==> src/rtl/display_pkg.sv <==
// Shared constants for the writeback display controller: source selects,
// digit count and the active-low seven-segment glyph table.
package display_pkg;

  localparam logic [1:0] SEL_WRDATA = 2'd0;
  localparam logic [1:0] SEL_PC     = 2'd1;
  localparam logic [1:0] SEL_V0     = 2'd2;
  localparam logic [1:0] SEL_V1     = 2'd3;

  localparam int NUM_DIGITS = 8;

  // Glyphs as {g,f,e,d,c,b,a}, a segment is lit when its bit is 0.
  localparam logic [15:0][6:0] HEX7_TABLE = {
    7'b0001110,  // F
    7'b0000110,  // E
    7'b0100001,  // d
    7'b1000110,  // C
    7'b0000011,  // b
    7'b0001000,  // A
    7'b0010000,  // 9
    7'b0000000,  // 8
    7'b1111000,  // 7
    7'b0000010,  // 6
    7'b0010010,  // 5
    7'b0011001,  // 4
    7'b0110000,  // 3
    7'b0100100,  // 2
    7'b1111001,  // 1
    7'b1000000   // 0
  };

endpackage

==> src/rtl/hex_to_7seg.sv <==
// Combinational hex nibble to active-low seven-segment glyph.
module hex_to_7seg
  import display_pkg::*;
(
  input  logic [3:0] i_nibble,
  output logic [6:0] o_seg
);

  assign o_seg = HEX7_TABLE[i_nibble];

endmodule

==> src/rtl/wb_display_ctrl.sv <==
// Frame-synchronous snapshot of a selected pipeline word, scanned as eight
// hex digits onto a common-anode active-low display.
module wb_display_ctrl
  import display_pkg::*;
#(
  parameter int REFRESH_DIV = 100000
) (
  input  logic        Clk,
  input  logic        Reset,
  input  logic [31:0] WriteData,
  input  logic [31:0] WB_PCAddResult,
  input  logic [31:0] v0,
  input  logic [31:0] v1,
  input  logic [1:0]  Sel,
  input  logic        Hold,
  output logic [7:0]  an,
  output logic [6:0]  seg,
  output logic        dp,
  output logic [31:0] DispValue
);

  localparam int CNT_W = (REFRESH_DIV > 2) ? $clog2(REFRESH_DIV) : 1;
  localparam logic [CNT_W-1:0] CNT_MAX = CNT_W'(REFRESH_DIV - 1);

  logic [CNT_W-1:0] r_cnt;
  logic [2:0]       r_dig;
  logic [31:0]      r_disp;
  logic [7:0]       r_an;
  logic [6:0]       r_seg;
  logic             r_dp;

  logic        w_tick;
  logic        w_reload;
  logic [31:0] w_src;
  logic [3:0]  w_nibble;
  logic [6:0]  w_glyph;

  assign w_tick   = (r_cnt == CNT_MAX);
  // The reload edge is also the 7->0 digit wrap, so digit 0 is always fresh.
  assign w_reload = w_tick && (r_dig == 3'(NUM_DIGITS - 1)) && !Hold;

  always_comb begin
    w_src = WriteData;
    case (Sel)
      SEL_WRDATA: w_src = WriteData;
      SEL_PC:     w_src = WB_PCAddResult;
      SEL_V0:     w_src = v0;
      SEL_V1:     w_src = v1;
      default:    w_src = WriteData;
    endcase
  end

  assign w_nibble = r_disp[{r_dig, 2'b00} +: 4];

  hex_to_7seg u_hex (
    .i_nibble (w_nibble),
    .o_seg    (w_glyph)
  );

  always_ff @(posedge Clk or posedge Reset) begin
    if (Reset) begin
      r_cnt <= '0;
      r_dig <= '0;
    end else begin
      r_cnt <= w_tick ? '0 : r_cnt + CNT_W'(1);
      if (w_tick) r_dig <= r_dig + 3'd1;
    end
  end

  always_ff @(posedge Clk or posedge Reset) begin
    if (Reset) begin
      r_disp <= '0;
    end else if (w_reload) begin
      r_disp <= w_src;
    end
  end

  // Display drive lags the digit counter and snapshot by one edge.
  always_ff @(posedge Clk or posedge Reset) begin
    if (Reset) begin
      r_an  <= 8'hFF;
      r_seg <= 7'h7F;
      r_dp  <= 1'b1;
    end else begin
      r_an  <= ~(8'b1 << r_dig);
      r_seg <= w_glyph;
      r_dp  <= !(Hold && (r_dig == 3'd0));
    end
  end

  assign an        = r_an;
  assign seg       = r_seg;
  assign dp        = r_dp;
  assign DispValue = r_disp;

endmodule
==> config.mk <==
export PLATFORM = asap7
export DESIGN_NAME = wb_display_ctrl
export DESIGN_NICKNAME = d
export VERILOG_FILES = /design/src/rtl/display_pkg.sv /design/src/rtl/hex_to_7seg.sv /design/src/rtl/wb_display_ctrl.sv
export SDC_FILE = /design/constraint.sdc
export NUM_CORES = 1
export LEC_CHECK = 0
export BUFFER_PORTS_ARGS = -buffer_cell BUFx2_ASAP7_75t_R
export CORE_MARGIN = 2
export CORE_UTILIZATION = 30
export CORNER = TC
export DETAILED_ROUTE_END_ITERATION = 8
export MAX_ROUTING_LAYER = M5
export SLEW_MARGIN = 40
export SYNTH_ARGS = -nofsm -noshare
export SYNTH_HDL_FRONTEND = slang
export SYNTH_SLANG_ARGS = --single-unit
export TNS_END_PERCENT = 20
==> constraint.sdc <==
# times in ps, capacitances in fF
create_clock -name Clk -period 750 [get_ports Clk]
set_input_delay 75 -clock Clk [delete_from_list [all_inputs] [get_ports Clk]]
set_output_delay 75 -clock Clk [all_outputs]
set_load 1 [all_outputs]
==> asap7_excerpts/config.mk <==
# Excerpt of asap7/config.mk
# A value set with ?= is a default, which the design's own settings replace.
export DONT_USE_CELLS          = *x1p*_ASAP7* *xp*_ASAP7*
export DONT_USE_CELLS          += SDF* ICG*
export PLACE_DENSITY ?= 0.60
export MIN_ROUTING_LAYER       ?= M2
export MIN_CLK_ROUTING_LAYER   ?= M4
export MAX_ROUTING_LAYER       ?= M7
==> asap7_excerpts/tech.lef <==
# Excerpt of asap7/lef/asap7_tech_1x_201209.lef
LAYER M2
  TYPE ROUTING ;
  DIRECTION HORIZONTAL ;
  WIDTH 0.018 ;
  PITCH 0.045 0.036 ;
END M2
LAYER M3
  TYPE ROUTING ;
  DIRECTION VERTICAL ;
  PITCH 0.036 ;
  WIDTH 0.018 ;
END M3
LAYER M4
  TYPE ROUTING ;
  DIRECTION HORIZONTAL ;
  PITCH 0.048 ;
  WIDTH 0.024 ;
END M4
LAYER M5
  TYPE ROUTING ;
  DIRECTION VERTICAL ;
  PITCH 0.048 ;
  WIDTH 0.024 ;
END M5
LAYER M6
  TYPE ROUTING ;
  DIRECTION HORIZONTAL ;
  PITCH 0.064 ;
  WIDTH 0.032 ;
END M6
LAYER M7
  TYPE ROUTING ;
  DIRECTION VERTICAL ;
  PITCH 0.064 ;
  WIDTH 0.032 ;
  TYPE ROUTING ;
  DIRECTION VERTICAL ;
END M7
# Excerpt of asap7/lef/asap7sc7p5t_28_R_1x_220121a.lef
SITE asap7sc7p5t
  CLASS CORE ;
  SIZE 0.054 BY 0.270 ;
END asap7sc7p5t
==> asap7_excerpts/setRC.tcl <==
# Excerpt of asap7/setRC.tcl
# kohm/um and fF/um, for estimates until the routed wires are extracted.
set_layer_rc -layer M2 -resistance 4.62311E-02 -capacitance 1.84542E-01
set_layer_rc -layer M3 -resistance 3.63251E-02 -capacitance 1.53955E-01
set_layer_rc -layer M4 -resistance 2.03083E-02 -capacitance 1.89434E-01
set_layer_rc -layer M5 -resistance 1.93005E-02 -capacitance 1.71593E-01
set_layer_rc -layer M6 -resistance 1.18619E-02 -capacitance 1.76146E-01
set_layer_rc -layer M7 -resistance 1.25311E-02 -capacitance 1.47030E-01
set_wire_rc -signal -resistance 3.23151E-02 -capacitance 1.73323E-01
set_wire_rc -clock -resistance 5.13971E-02 -capacitance 1.44549E-01
==> asap7_excerpts/cells.lib <==
/* Excerpt of the cell library that the flow read, with its values unchanged. It holds, for a
   selection of cell families, the type with the most total area after synthesis of the first run.
   It also covers part of the worst setup path after layout of the first run. Some of that path's
   arcs have their delay table, with only the index points near the path's slews and loads. Of an
   arc's conditions, only those that set its delay on the path are kept. Further tables are
   examples, with their first few index points only. Units and nominal conditions, the same in each
   file, are given once. Other cells, attributes and tables are omitted. */
/* asap7/lib/NLDM/asap7sc7p5t_AO_RVT_TT_nldm_211120.lib.gz */
library (asap7sc7p5t_AO_RVT_TT_nldm_211120) {
  delay_model : table_lookup;
  capacitive_load_unit (1,ff);
  leakage_power_unit : "1pW";
  time_unit : "1ps";
  voltage_unit : "1V";
  nom_temperature : 25;
  nom_voltage : 0.7;
  operating_conditions (PVT_0P7V_25C) {
    process : 1;
    temperature : 25;
    voltage : 0.7;
  }
  lu_table_template (delay_template_7x7_x1) {
    variable_1 : input_net_transition;
    variable_2 : total_output_net_capacitance;
  }
  cell (AO32x1_ASAP7_75t_R) {
    area : 0.11664;
    pin (Y) {
      direction : output;
      function : "(A1 * A2 * A3) + (B1 * B2)";
      timing () {
        related_pin : "A3";
        timing_sense : positive_unate;
        timing_type : combinational;
        when : "(A1 * A2 * B1 * !B2)";
        cell_fall (delay_template_7x7_x1) {
          index_1 ("5, 10, 20");
          index_2 ("0.72, 1.44, 2.88");
          values ( \
            "29.8476, 33.2984, 38.9763", \
            "31.2542, 34.6926, 40.4249", \
            "33.9202, 37.3671, 43.119" \
          );
        }
      }
    }
    pin (A1) {
      direction : input;
      capacitance : 0.502399;
      rise_capacitance : 0.498511;
      fall_capacitance : 0.502399;
    }
    pin (A2) {
      direction : input;
      capacitance : 0.416872;
      rise_capacitance : 0.416872;
      fall_capacitance : 0.413182;
    }
    pin (A3) {
      direction : input;
      capacitance : 0.465327;
      rise_capacitance : 0.465327;
      fall_capacitance : 0.461051;
    }
    pin (B1) {
      direction : input;
      capacitance : 0.443051;
      rise_capacitance : 0.443051;
      fall_capacitance : 0.443037;
    }
    pin (B2) {
      direction : input;
      capacitance : 0.401133;
      rise_capacitance : 0.401133;
      fall_capacitance : 0.395474;
    }
  }
}
/* asap7/lib/NLDM/asap7sc7p5t_INVBUF_RVT_TT_nldm_220122.lib.gz */
library (asap7sc7p5t_INVBUF_RVT_TT_nldm_211120) {
  lu_table_template (delay_template_7x7_x1) {
    variable_1 : input_net_transition;
    variable_2 : total_output_net_capacitance;
  }
  cell (INVx1_ASAP7_75t_R) {
    area : 0.04374;
    pin (Y) {
      direction : output;
      function : "!A";
      timing () {
        related_pin : "A";
        timing_sense : negative_unate;
        timing_type : combinational;
        cell_fall (delay_template_7x7_x1) {
          index_1 ("40, 80, 160");
          index_2 ("2.88, 5.76, 11.52");
          values ( \
            "24.5832, 35.049, 53.655", \
            "33.1966, 47.1425, 68.0362", \
            "44.3655, 63.7283, 92.1292" \
          );
        }
      }
    }
    pin (A) {
      direction : input;
      capacitance : 0.619928;
      rise_capacitance : 0.619928;
      fall_capacitance : 0.619647;
    }
  }
}
/* asap7/lib/NLDM/asap7sc7p5t_OA_RVT_TT_nldm_211120.lib.gz */
library (asap7sc7p5t_OA_RVT_TT_nldm_211120) {
  power_lut_template (power_template_7x7_x1) {
    variable_1 : input_transition_time;
    variable_2 : total_output_net_capacitance;
  }
  cell (OA21x2_ASAP7_75t_R) {
    area : 0.10206;
    leakage_power () {
      value : 177.822;
    }
    pin (Y) {
      direction : output;
      function : "(A1 * B) + (A2 * B)";
      internal_power () {
        related_pin : "B";
        when : "(!A1 * A2)";
        rise_power (power_template_7x7_x1) {
          index_1 ("5, 10, 20");
          index_2 ("1.44, 2.88, 5.76");
          values ( \
            "0.171632, 0.179926, 0.188341", \
            "0.167973, 0.176017, 0.184647", \
            "0.163838, 0.167562, 0.176935" \
          );
        }
      }
    }
    pin (A1) {
      direction : input;
      capacitance : 0.554684;
      rise_capacitance : 0.547145;
      fall_capacitance : 0.554684;
    }
    pin (A2) {
      direction : input;
      capacitance : 0.584891;
      rise_capacitance : 0.583924;
      fall_capacitance : 0.584891;
    }
    pin (B) {
      direction : input;
      capacitance : 0.572654;
      rise_capacitance : 0.572654;
      fall_capacitance : 0.565111;
    }
  }
}
/* asap7/lib/NLDM/asap7sc7p5t_SEQ_RVT_TT_nldm_220123.lib */
library (asap7sc7p5t_SEQ_RVT_TT_nldm_220123) {
  lu_table_template (delay_template_7x7) {
    variable_1 : input_net_transition;
    variable_2 : total_output_net_capacitance;
  }
  power_lut_template (passive_power_template_7x1) {
    variable_1 : input_transition_time;
  }
  cell (DFFASRHQNx1_ASAP7_75t_R) {
    area : 0.37908;
    leakage_power () {
      value : 288.555;
    }
    pin (QN) {
      direction : output;
      function : "IQN";
      timing () {
        related_pin : "CLK";
        timing_sense : non_unate;
        timing_type : rising_edge;
        cell_rise (delay_template_7x7) {
          index_1 ("20, 40");
          index_2 ("11.52, 23.04, 46.08");
          values ( \
            "108.496, 154.343, 245.679", \
            "114.05, 160.054, 251.087" \
          );
        }
      }
    }
    pin (CLK) {
      direction : input;
      capacitance : 0.462899;
      rise_capacitance : 0.462899;
      fall_capacitance : 0.461096;
      internal_power () {
        when : "(!D * !RESETN * !SETN * !QN)";
        rise_power (passive_power_template_7x1) {
          index_1 ("5, 10");
          values ( \
            "0.267014, 0.264108" \
          );
        }
      }
    }
    pin (D) {
      direction : input;
      capacitance : 0.561679;
      rise_capacitance : 0.561679;
      fall_capacitance : 0.558755;
    }
    pin (RESETN) {
      direction : input;
      capacitance : 0.73979;
      rise_capacitance : 0.73979;
      fall_capacitance : 0.737324;
    }
    pin (SETN) {
      direction : input;
      capacitance : 1.07945;
      rise_capacitance : 1.07724;
      fall_capacitance : 1.07945;
    }
    ff (IQN,IQNN) {
      clear : "!SETN";
      clocked_on : "CLK";
      next_state : "!D";
      preset : "!RESETN";
    }
  }
}
/* asap7/lib/NLDM/asap7sc7p5t_SIMPLE_RVT_TT_nldm_211120.lib.gz */
library (asap7sc7p5t_SIMPLE_RVT_TT_nldm_211120) {
  lu_table_template (delay_template_7x7_x1) {
    variable_1 : input_net_transition;
    variable_2 : total_output_net_capacitance;
  }
  cell (AND2x2_ASAP7_75t_R) {
    area : 0.08748;
    pin (Y) {
      direction : output;
      function : "(A * B)";
      timing () {
        related_pin : "B";
        timing_sense : positive_unate;
        timing_type : combinational;
        cell_fall (delay_template_7x7_x1) {
          index_1 ("80, 160");
          index_2 ("1.44, 2.88");
          values ( \
            "39.9316, 43.3393", \
            "52.7046, 56.5145" \
          );
        }
      }
    }
    pin (A) {
      direction : input;
      capacitance : 0.483326;
      rise_capacitance : 0.483326;
      fall_capacitance : 0.470103;
    }
    pin (B) {
      direction : input;
      capacitance : 0.526322;
      rise_capacitance : 0.526025;
      fall_capacitance : 0.526322;
    }
  }
  cell (NAND2x1_ASAP7_75t_R) {
    area : 0.08748;
    leakage_power () {
      value : 91.2355;
    }
    pin (Y) {
      direction : output;
      function : "(!A) + (!B)";
    }
    pin (A) {
      direction : input;
      capacitance : 0.990183;
      rise_capacitance : 0.990183;
      fall_capacitance : 0.953971;
    }
    pin (B) {
      direction : input;
      capacitance : 0.990331;
      rise_capacitance : 0.988843;
      fall_capacitance : 0.990331;
    }
  }
}
# ---- Word level (Yosys, flattened, before mapping)
# Memories as Yosys holds them, arrays and structs flattened. A register that Yosys moved wholly into a read port is not among the register bits.
# Index checks and enable logic that the tools add are counted.
dict set report totals {
  ff_bits 61
  latch_bits 0
  ram_bits 0
  romBits 112
  inputBits 133
  out_inout_bits 48
  n_memories 1
}
# memory words word_bits rd rd_clocked_by_memory_dff wr line_no
set mem_list {}
lappend mem_list {{(name not given)} 16 7 1 1 0 hex_to_7seg.sv:9} ;# assign o_seg = HEX7_TABLE[i_nibble];
dict set report op_classes {
  addsub 2
  mul 0
  div_mod_pow 0
  order_cmp 0
  n_eq_ne 5
  n_shift 2
  mux 2
  n_bitwise 1
  n_reduce_logical 7
}
# operator n
set op_table {}
lappend op_table {{32-bit one-hot mux with 4 select lines} 1}
lappend op_table {{32-bit by 6-bit variable part select with 4-bit output} 1}
lappend op_table {{17-bit by 1-bit adder with 17-bit output, second input constant} 1}
lappend op_table {{17-bit == test, second input constant} 1}
lappend op_table {{17-bit two-way mux} 1}
lappend op_table {{8-bit inverter} 1}
lappend op_table {{1-bit by 3-bit left shift with 8-bit output, first input constant} 1}
lappend op_table {{2-bit == test, second input constant} 2}
lappend op_table {{3-bit by 1-bit adder with 3-bit output, second input constant} 1}
lappend op_table {{3-bit == test, second input constant} 1}
lappend op_table {{1-bit logical AND} 3}
lappend op_table {{3-bit logical NOT} 1}
lappend op_table {{2-bit by 1-bit == test with 1-bit output, second input constant} 1}
lappend op_table {{1-bit logical NOT} 2}
lappend op_table {{2-bit logical NOT} 1}

# ---- Depth between registers and ports, before layout
# Gate-level depths: netlist of the first run.
dict set report logic_depth {
  word_depth 3
  ltp_mapped 9
  ltp_nobuf 7
}

# ---- Modules after synthesis
# From an unflattened synthesis of the first run, not the netlist that was laid out.
dict set report hier_totals {
  cells_unflattened 611
  area_unflattened_um2 76.749
}
# mod n_inst cells_per_inst area_each_um2 seq_area_each_um2
set by_module_without_submodules {}
lappend by_module_without_submodules {wb_display_ctrl 1 575 73.279 25.777}
lappend by_module_without_submodules {hex_to_7seg 1 36 3.470 0.000}

# ---- Least setup slack after synthesis of the first run
# Ideal clock, no wire load.
dict set report synth_path {
  kind {register to register}
  from {register r_cnt[0]}
  to {register r_cnt[15]}
  setup_time_ps 18.8
  arrival_ps 372.7
  slack_ps 358.6
  stages_incl_launch_ff 8
  path_buffers 0
  synth_period_minus_slack_ps 391.4
  cell_sequence {DFFASRHQNx1 -> OR5x1 -> OR4x1 -> OR3x1 -> OR4x1 -> OR3x1 -> XOR2x2 -> AND2x2}
}
dict set report synth_between {
  elab_chain_cells 2
  word_cells_on_any_way 3
  cone_classes {add/sub: 1; eq/ne: 1; mux: 1}
}
# element line_no
set synth_rtl {}
lappend synth_rtl {{start: declaration} wb_display_ctrl.sv:25} ;# logic [CNT_W-1:0] r_cnt;
lappend synth_rtl {{start signal: assignment} wb_display_ctrl.sv:65} ;# r_cnt <= w_tick ? '0 : r_cnt + CNT_W'(1);
lappend synth_rtl {{17-bit by 1-bit adder with 17-bit output or 17-bit == test (tied branches)} {wb_display_ctrl.sv:65, wb_display_ctrl.sv:38}}
lappend synth_rtl {{17-bit two-way mux (*)} wb_display_ctrl.sv:65}
# Mark *: on every way between the ends. The rest lies on a longest branch, timed or not.
# A chain may end at the register's enable or synchronous reset.

# ---- Worst setup path after layout of the first run
dict set report layout_path {
  from {register r_dig[1]}
  to {register r_seg[3] (netlist: seg[3])}
}
dict set report layout_between {
  elab_chain_cells 1
}
# element line_no
set layout_rtl {}
lappend layout_rtl {{start: declaration} wb_display_ctrl.sv:26} ;# logic [2:0] r_dig;
lappend layout_rtl {{start signal: assignment} wb_display_ctrl.sv:66} ;# if (w_tick) r_dig <= r_dig + 3'd1;
lappend layout_rtl {{32-bit by 6-bit variable part select with 4-bit output} wb_display_ctrl.sv:53} ;# assign w_nibble = r_disp[{r_dig, 2'b00} +: 4];
lappend layout_rtl {{end: declaration} wb_display_ctrl.sv:29} ;# logic [6:0] r_seg;
# No other way between the ends.

# ---- Use of the excerpt's cells after synthesis of the first run
# cell n area_um2
set synth_cell_usage {}
lappend synth_cell_usage {DFFASRHQNx1 68 25.777}
lappend synth_cell_usage {OA21x2 66 6.736}
lappend synth_cell_usage {NAND2x1 66 5.774}
lappend synth_cell_usage {INVx1 129 5.642}
lappend synth_cell_usage {AND2x2 52 4.549}
lappend synth_cell_usage {AO32x1 2 0.233}
lappend synth_cell_usage {{other types (18)} 203 20.150}
lappend synth_cell_usage {{all cells} 586 68.861}

# ---- Slew, load and delay along the final worst setup path of the first run
# With extracted wires. A load is pins plus wire; the timer also models wire resistance, so a delay can differ from the table's value at that load.
dict set report layout_path_start {
  kind {register to register}
  launch_clk_at_ps 63.8
}
# cell arc edge_in_out wire_delay_in_ps input_slew_ps fanout load_fF arc_delay_ps
set layout_arcs {}
lappend layout_arcs {DFFASRHQNx1 {CLK -> QN} {rise -> rise} 0.0 22.8 20 14.87 121.5}
lappend layout_arcs {INVx1 {A -> Y} {rise -> fall} 2.1 146.2 12 8.74 74.2}
lappend layout_arcs {AND2x2 {B -> Y} {fall -> fall} 0.8 95.3 2 1.02 41.4}
lappend layout_arcs {AO32x1 {A3 -> Y} {fall -> fall} 0.1 12.3 1 0.76 32.0}
lappend layout_arcs {AO221x1 {C -> Y} {fall -> fall} 0.1 13.1 10 7.74 56.7}
lappend layout_arcs {OA211x2 {C -> Y} {fall -> fall} 1.8 63.3 1 0.57 55.6}
lappend layout_arcs {AO221x1 {C -> Y} {fall -> fall} 0.1 13.3 1 0.67 31.1}
dict set report layout_capture {
  arrival_ps 481.2
  required_time_ps 807.5
  slack_ps 326.4
}

==> results of run 1 <==
## cell type report
| cell class | instances | area [um^2] |
|---|---|---|
| multi-input cells | 349 | 34.6 |
| repair buffers | 187 | 14.5 |
| well taps | 110 | 3.21 |
| clock buffers | 11 | 1.20 |
| tie cells | 68 | 2.97 |
| flip-flops and latches | 68 | 25.8 |
| clock inverters | 5 | 0.423 |
| fillers | 1266 | 135 |
| inverters | 129 | 5.67 |
## worst register-to-register path: cells and delay by family, from the launching register on
family | cells | stage delay (ps)
DFF | 1 | 121
AOI/OAI and AO/OA | 4 | 177
and+or+nand+nor | 1 | 42
buffers and inverters | 1 | 76
## worst min-delay path by stage
stage	startpoint	end	slack (ps)
floorplan	r_cnt[0]	r_cnt[0]	55
global placement	r_cnt[0]	r_cnt[0]	57
detailed placement	r_cnt[0]	r_cnt[0]	57
CTS	Hold	dp	18
global route	Hold	dp	17
finish	Hold	dp	20
## cells in the mapped netlist (all sizes together)
master     count
INV          129
DFFASRHQN     68
NAND2         66
OA21          66
AO21          56
AND2          52
BUF           39
OA211         34
AND3          14
OR3           12
OR4            7
XNOR2          7
OAI21          6
AO221          5
NOR2           5
XOR2           5
OR5            3
AO22           2
AO32           2
AOI221         2
OAI22          2
OR2            2
MAJ            1
TIEHI          1
## power groups by stage
stage / Combinational, mW / Sequential [mW] / Clock (mW)
floorplan: 0.0478 / 0.0946 / 0
global placement: 0.0693 / 0.0957 / 0
detailed placement: 0.0701 / 0.0957 / 0
CTS: 0.0702 / 0.0931 / 0.0738
global route: 0.0746 / 0.0933 / 0.0772
finish: 0.0703 / 0.0929 / 0.0730
## flip-flops by register name (all words and copies together) (netlist names)
name	flops
DispValue	32
r_cnt	17
an	8
seg	7
r_dig	3
dp	1
## kinds of logic (layout without fill, tap and decap cells)
kind of cell               Yosys count  in the layout  share of synthesized area [%]
AOI/OAI and AO/OA                  175            175                           26.5
buffers and inverters              168            332                           12.3
and+or+nand+nor                    161            161                           20.7
DFF                                 68             68                           37.4
xor gates and xnor gates            12             12                           2.79
adders and majority gates            1              1                          0.191
other                                1             68                         0.0635
## cells in the final DEF (no fill, tap or decap)
cell type      n
OAI22x1        2
OAI21x1        6
AND3x1        14
INVx4          2
NAND2x1       66
BUFx16f        1
INVx1        127
AND2x2        52
NOR2x1         5
OR3x1         12
BUFx10         2
INVx5          1
INVx2          2
OR2x2          2
OA211x2       34
BUFx12         1
INVx3          2
AO32x1         2
BUFx3          1
BUFx2        181
XNOR2x2        7
TIEHIx1       68
AO21x1        56
AOI221x1       2
BUFx6f         1
AO221x1        5
OA21x2        66
MAJx2          1
DFFASRHQNx1   68
BUFx4         10
OR5x1          3
OR4x1          7
BUFx12f        1
XOR2x2         5
AO22x1         2
## metal layers
| metal | up-vias | global-route usage [%] | wire length [um] |
|---|---|---|---|
| M7 | - | - | 0 |
| M6 | 0 | - | 0 |
| M5 | 0 | 3.27 | 151 |
| M4 | 101 | 4.39 | 253 |
| M3 | 323 | 10.1 | 756 |
| M2 | 2803 | 12.2 | 698 |
| M1 | 2257 | - | - |
## per-stage QoR
stage                     setup slack [ps]  cell area (um^2)  util (%)
final                                  326              88.3      39.5
after detailed placement               331              86.1      38.5
after global placement                 334              85.6      38.3
after global routing                   311              88.3      39.5
after floorplan                        359              71.8         -
after CTS                              329              87.7      39.2
==> results.yml, run 1 <==
route:
  route.vias.total: 5484
  detail_route.wl_per_cell_um: 2.01
  drc: 0
  ant_nets: 0
  drt-pass1-iter-count: 4
  drt_iter0_drc: 184
  routed_wirelength_mm: 1.86
  via_per_inst: 5.92
place:
  place.detailed.instances: 909
  post_dp_hpwl_mm: 1.51
  gp_congestion: 0.602
  io_buffers: 180
floorplanning:
  rows: 55
  design.core.area_um2: 224
  top_level_ports: 181
  die_height_um: 19.2
  initial_standard_cell_utilization_of_the_core_pct: 30.8
  die_area_um2: 367
  die_width_um: 19.2
timing:
  relSlewSlack_pct: 46.9
  rsz0062_at_grt: "no"
  slew_viol_final: 0
  number_of_endpoints_failing_setup_at_the_final_stage: 0
  pin_slew_with_the_least_headroom_to_its_limit_ps: 170
  max_clock_freq_mhz: 2360
  totalNegativeSetupSlack_ps: 0
  hold_violations_final: 0
  final_period_minus_worst_setup_slack_ps: 424
  fin_worst_hold_slack_ps: 19.9
  min_period_over_period_pct: 56.5
  clock_skew_ps: 5.68
yosys:
  syn-mean-instance-area_um2: 0.118
  top_area_cell_type_share_of_the_netlist_area_pct: 37.4
  yosysSeqAreaShare_pct: 37.4
  synth.area.top_cells: "DFFASRHQNx1 (37%), OA21x2 (9.8%), NAND2x1 (8.4%)"
  synthesized_netlist_cell_count: 586
  synth_area_leader_cell: "DFFASRHQNx1"
  post_synth_instance_area_um2: 68.9
  synth_cell_types: 24
  yosys_warnings: 1
  synth-seq-cells: 68
finish:
  num_antenna_cells: 0
  final_net_count: 945
  synthToLayoutAreaGrowth_pct: 28.2
  layout-drive-gt1-share_pct: 45.5
  stdcell_count: 927
critical_path:
  worst_r2r_path_depth: 6
  critPathArrivalTime_ps: 481
  critical_path.cell_chain: "INVx1, AND2x2, AO32x1, AO221x1, OA211x2, AO221x1"
  crit_start_category: "flop"
  timing.critical_path.fanout_max: 20
  crit_start: "r_dig[1]"
  timing.rr.start: "r_dig[1]"
  cp_max_stage_delay_ps: 122
  worstPathBufferInverterCount: 1
  crit_path_top_delay_cell: "DFFASRHQNx1"
  worst-r2r-setup-slack_ps: 326
  cp-endpoint: "seg[3]"
  path_common_cell: "AO221x1"
  critical_path.endpoint_type: "flop"
  worst_ep_required_time_ps: 808
  path_delay_family: "compound AO/OA/AOI/OAI gates"
  timing.critical_path.depth: 6
  rr_endpoint: "seg[3]"
  timing_worst_setup_path_type: "reg -> reg"
power:
  irDropWorstVdd_v: 0.000712
  internal_power_uw: 160
  netSwitchingFraction_pct: 32.0
  share_seq_of_total_power_pct: 39.3
  comb_power_share_pct: 29.7
  clockPowerShare_pct: 30.9
  pwr_density_cell_nw_per_um2: 2680
  switching_power_summed_over_all_nets_uw: 75.7
  power.total_uw: 236
  p_leak_nw: 66.8
clocking:
  cts_inserted_buffers: 9
  insertion_delay_ps: 66
  cts.reportedPaths.clkPinSlew_ps: 23
  tritoncts: "done"
  cts_sinks: 68
  post-cts-setup-buffer-count: 0
  cts_resized: 0
  cts_root_buffer: "BUFx4"
  cts.hold.buffers_added: 0
  clk_path_buf_depth: 2
  htree_num_levels: 3
global_routing:
  groute.usage.overall_pct: 7.79
  pin_count_of_the_biggest_net_entering_global_routing: 69
  grt_pass1_vias: 5144
  grt-ovfl-total: 0
  wire_length_of_the_first_global_routing_pass_mm: 2.73
worst_hold_path:
  hp-class: "in -> reg"
  min_delay_path_depth: 2
job:
  drv_cap: 0
run_status:
  run_status: "finished clean"
(Power assumes the default switching activity.)
==> run 2, diff against run 1 <==
clock period = 340 ps   (was 750 ps; I/O delays follow)
==> run 2 against run 1 <==
  * Critical path depth increased by 1
  * Clock skew decreased by 0.87 ps
  * Count of clock-buffer cells in the layout fell by 2
  * First-iteration DRC count fell by 16%
  * Via count is 1.6% higher
  * Non-clock buffer count is 31 higher
  * Setup slack worse by 330 ps
  * Combinational power increased by 120%
  * Sequential power increased by 120%
  * Hold slack lost 12 ps
  * Sequential cell count stayed put
==> results.yml, run 2 (synthesized netlist as in run 1, its figures left out) <==
finish:
  layout-drive-gt1-share_pct: 47.5
  layout.cells.most_common_list: "BUFx2 (184), INVx1 (127), DFFASRHQNx1 (68), TIEHIx1 (68)"
  most_common_cell_after_layout_fill_and_taps_aside: "BUFx2"
  layout.cell_area.non_filler_um2: 91.3
  num_antenna_cells: 0
  final_net_count: 976
  synthToLayoutAreaGrowth_pct: 32.6
  largest_register_ff_count: 32
floorplanning:
  initial_standard_cell_utilization_of_the_core_pct: 30.8
  rows: 55
  die_height_um: 19.2
  design.core.area_um2: 224
  die_area_um2: 367
  die_width_um: 19.2
  top_level_ports: 181
power:
  p_leak_nw: 72.8
  internal_power_uw: 345
  clockPowerShare_pct: 30.8
  netSwitchingFraction_pct: 33.8
  pwr_density_cell_nw_per_um2: 5710
  comb_power_share_pct: 29.9
  switching_power_summed_over_all_nets_uw: 176
  irDropWorstVdd_v: 0.00192
  share_seq_of_total_power_pct: 39.3
route:
  m3_wirelength_um: 768
  m4RoutedLength_um: 246
  m2Wirelength_um: 710
  detail_route.wl_per_cell_um: 1.94
  drc: 0
  drt-pass1-iter-count: 3
  ant_nets: 0
  route.vias.total: 5572
  drt_iter0_drc: 154
  routed_wirelength_mm: 1.86
  via_per_inst: 5.82
  highest-signal-layer: "M5"
clocking:
  htree_num_levels: 3
  insertion_delay_ps: 65
  tritoncts: "done"
  clk_path_buf_depth: 2
  cts_inserted_buffers: 9
  cts_root_buffer: "BUFx4"
  cts.reportedPaths.clkPinSlew_ps: 27
  cts_sinks: 68
timing:
  postLayoutSetupSlackWorst_ps: 0.470
  fin_worst_hold_slack_ps: 7.86
  final_period_minus_worst_setup_slack_ps: 340
  slew_viol_final: 0
  relSlewSlack_pct: 58.2
  max_clock_freq_mhz: 2950
  hold_violations_final: 0
  pin_slew_with_the_least_headroom_to_its_limit_ps: 134
  min_period_over_period_pct: 99.9
  clock_skew_ps: 4.81
  number_of_endpoints_failing_setup_at_the_final_stage: 0
  rsz0062_at_grt: "yes"
global_routing:
  wire_length_of_the_first_global_routing_pass_mm: 2.76
  groute.usage.overall_pct: 7.77
  pin_count_of_the_biggest_net_entering_global_routing: 97
  grt_pass1_vias: 5088
  grt-ovfl-total: 0
critical_path:
  critical_path.endpoint_type: "flop"
  timing.critical_path.fanout_max: 4
  critPathArrivalTime_ps: 386
  timing_worst_setup_path_type: "reg -> reg"
  crit_start_category: "flop"
  worst_ep_required_time_ps: 387
place:
  post_dp_hpwl_mm: 1.54
  preCtsSetupSlack_ps: -5.13
  gp_congestion: 0.598
  io_buffers: 180
  dpl_cell_area_um2: 88.5
worst_hold_path:
  hp-class: "in -> async"
job:
  drv_cap: 0
run_status:
  run_status: "finished clean"
[run 2: power by group through the flow]
stage	registers (mW)	logic, mW	clock network [mW]
global placement	0.211	0.154	0
finish	0.205	0.156	0.161
detailed placement	0.211	0.157	0
floorplan	0.209	0.105	0
CTS	0.205	0.157	0.163
global route	0.206	0.165	0.172
[run 2: final timing paths]
path / to / slack [ps] / startpoint / cells after the start
worst max-delay path: r_cnt[15] / 0.5 / r_cnt[4] / 7
worst min-delay path: r_cnt[10] / 8 / Reset / 4
worst max register to register: r_cnt[15] / 0.5 / r_cnt[4] / 7
worst min register to register: DispValue[22] / 71 / DispValue[22] / 2
max in group asynchronous: r_dig[1] / 227 / Reset / 6
min in group Clk: dp / 11 / Hold / 4
[run 2: layout make-up]
class	count	area, um^2
tie	68	2.97
multi-input combinational	349	34.6
clock inverter	7	1.12
tap	110	3.21
fill	1246	132
clock buffer	9	0.919
sequential	68	25.8
inverter	129	5.67
timing repair buffer	218	17.1
[run 2: per-stage QoR]
stage | setup TNS (ps) | utilization [%] | power [mW] | std cells
floorplan | -105 | - | 0.314 | 653
global placement | -2.96 | 39.3 | 0.365 | 932
detailed placement | -7.53 | 39.6 | 0.367 | 934
CTS | 0 | 40.7 | 0.526 | 956
global route | -15.0 | 40.8 | 0.543 | 958
finish | 0 | 40.8 | 0.521 | 958
[run 2: worst max-delay path, cell delays in order (launching register included)]
cell	delay, ps
DFFASRHQNx1	64
OR5x1	53
OR4x1	38
OR3x1	34
OR4x1	38
OR3x1	40
XOR2x2	37
AND2x2	19
[run 2: what timing repair did]
item                       4_1_cts  5_1_grt
hold endpoints to repair         9        0
hold buffers                     4        0
cloned                           0        1
setup endpoints to repair        2       17
resized for setup                0        4
pin swaps                        6        4
setup buffers                    2        1
[run 2: routing by layer]
layer	up-vias	GRT usage (%)
M5	0	2.71
M2	2816	12.6
M6	0	-
M7	-	-
M3	326	10.2
M1	2319	-
M4	111	4.15
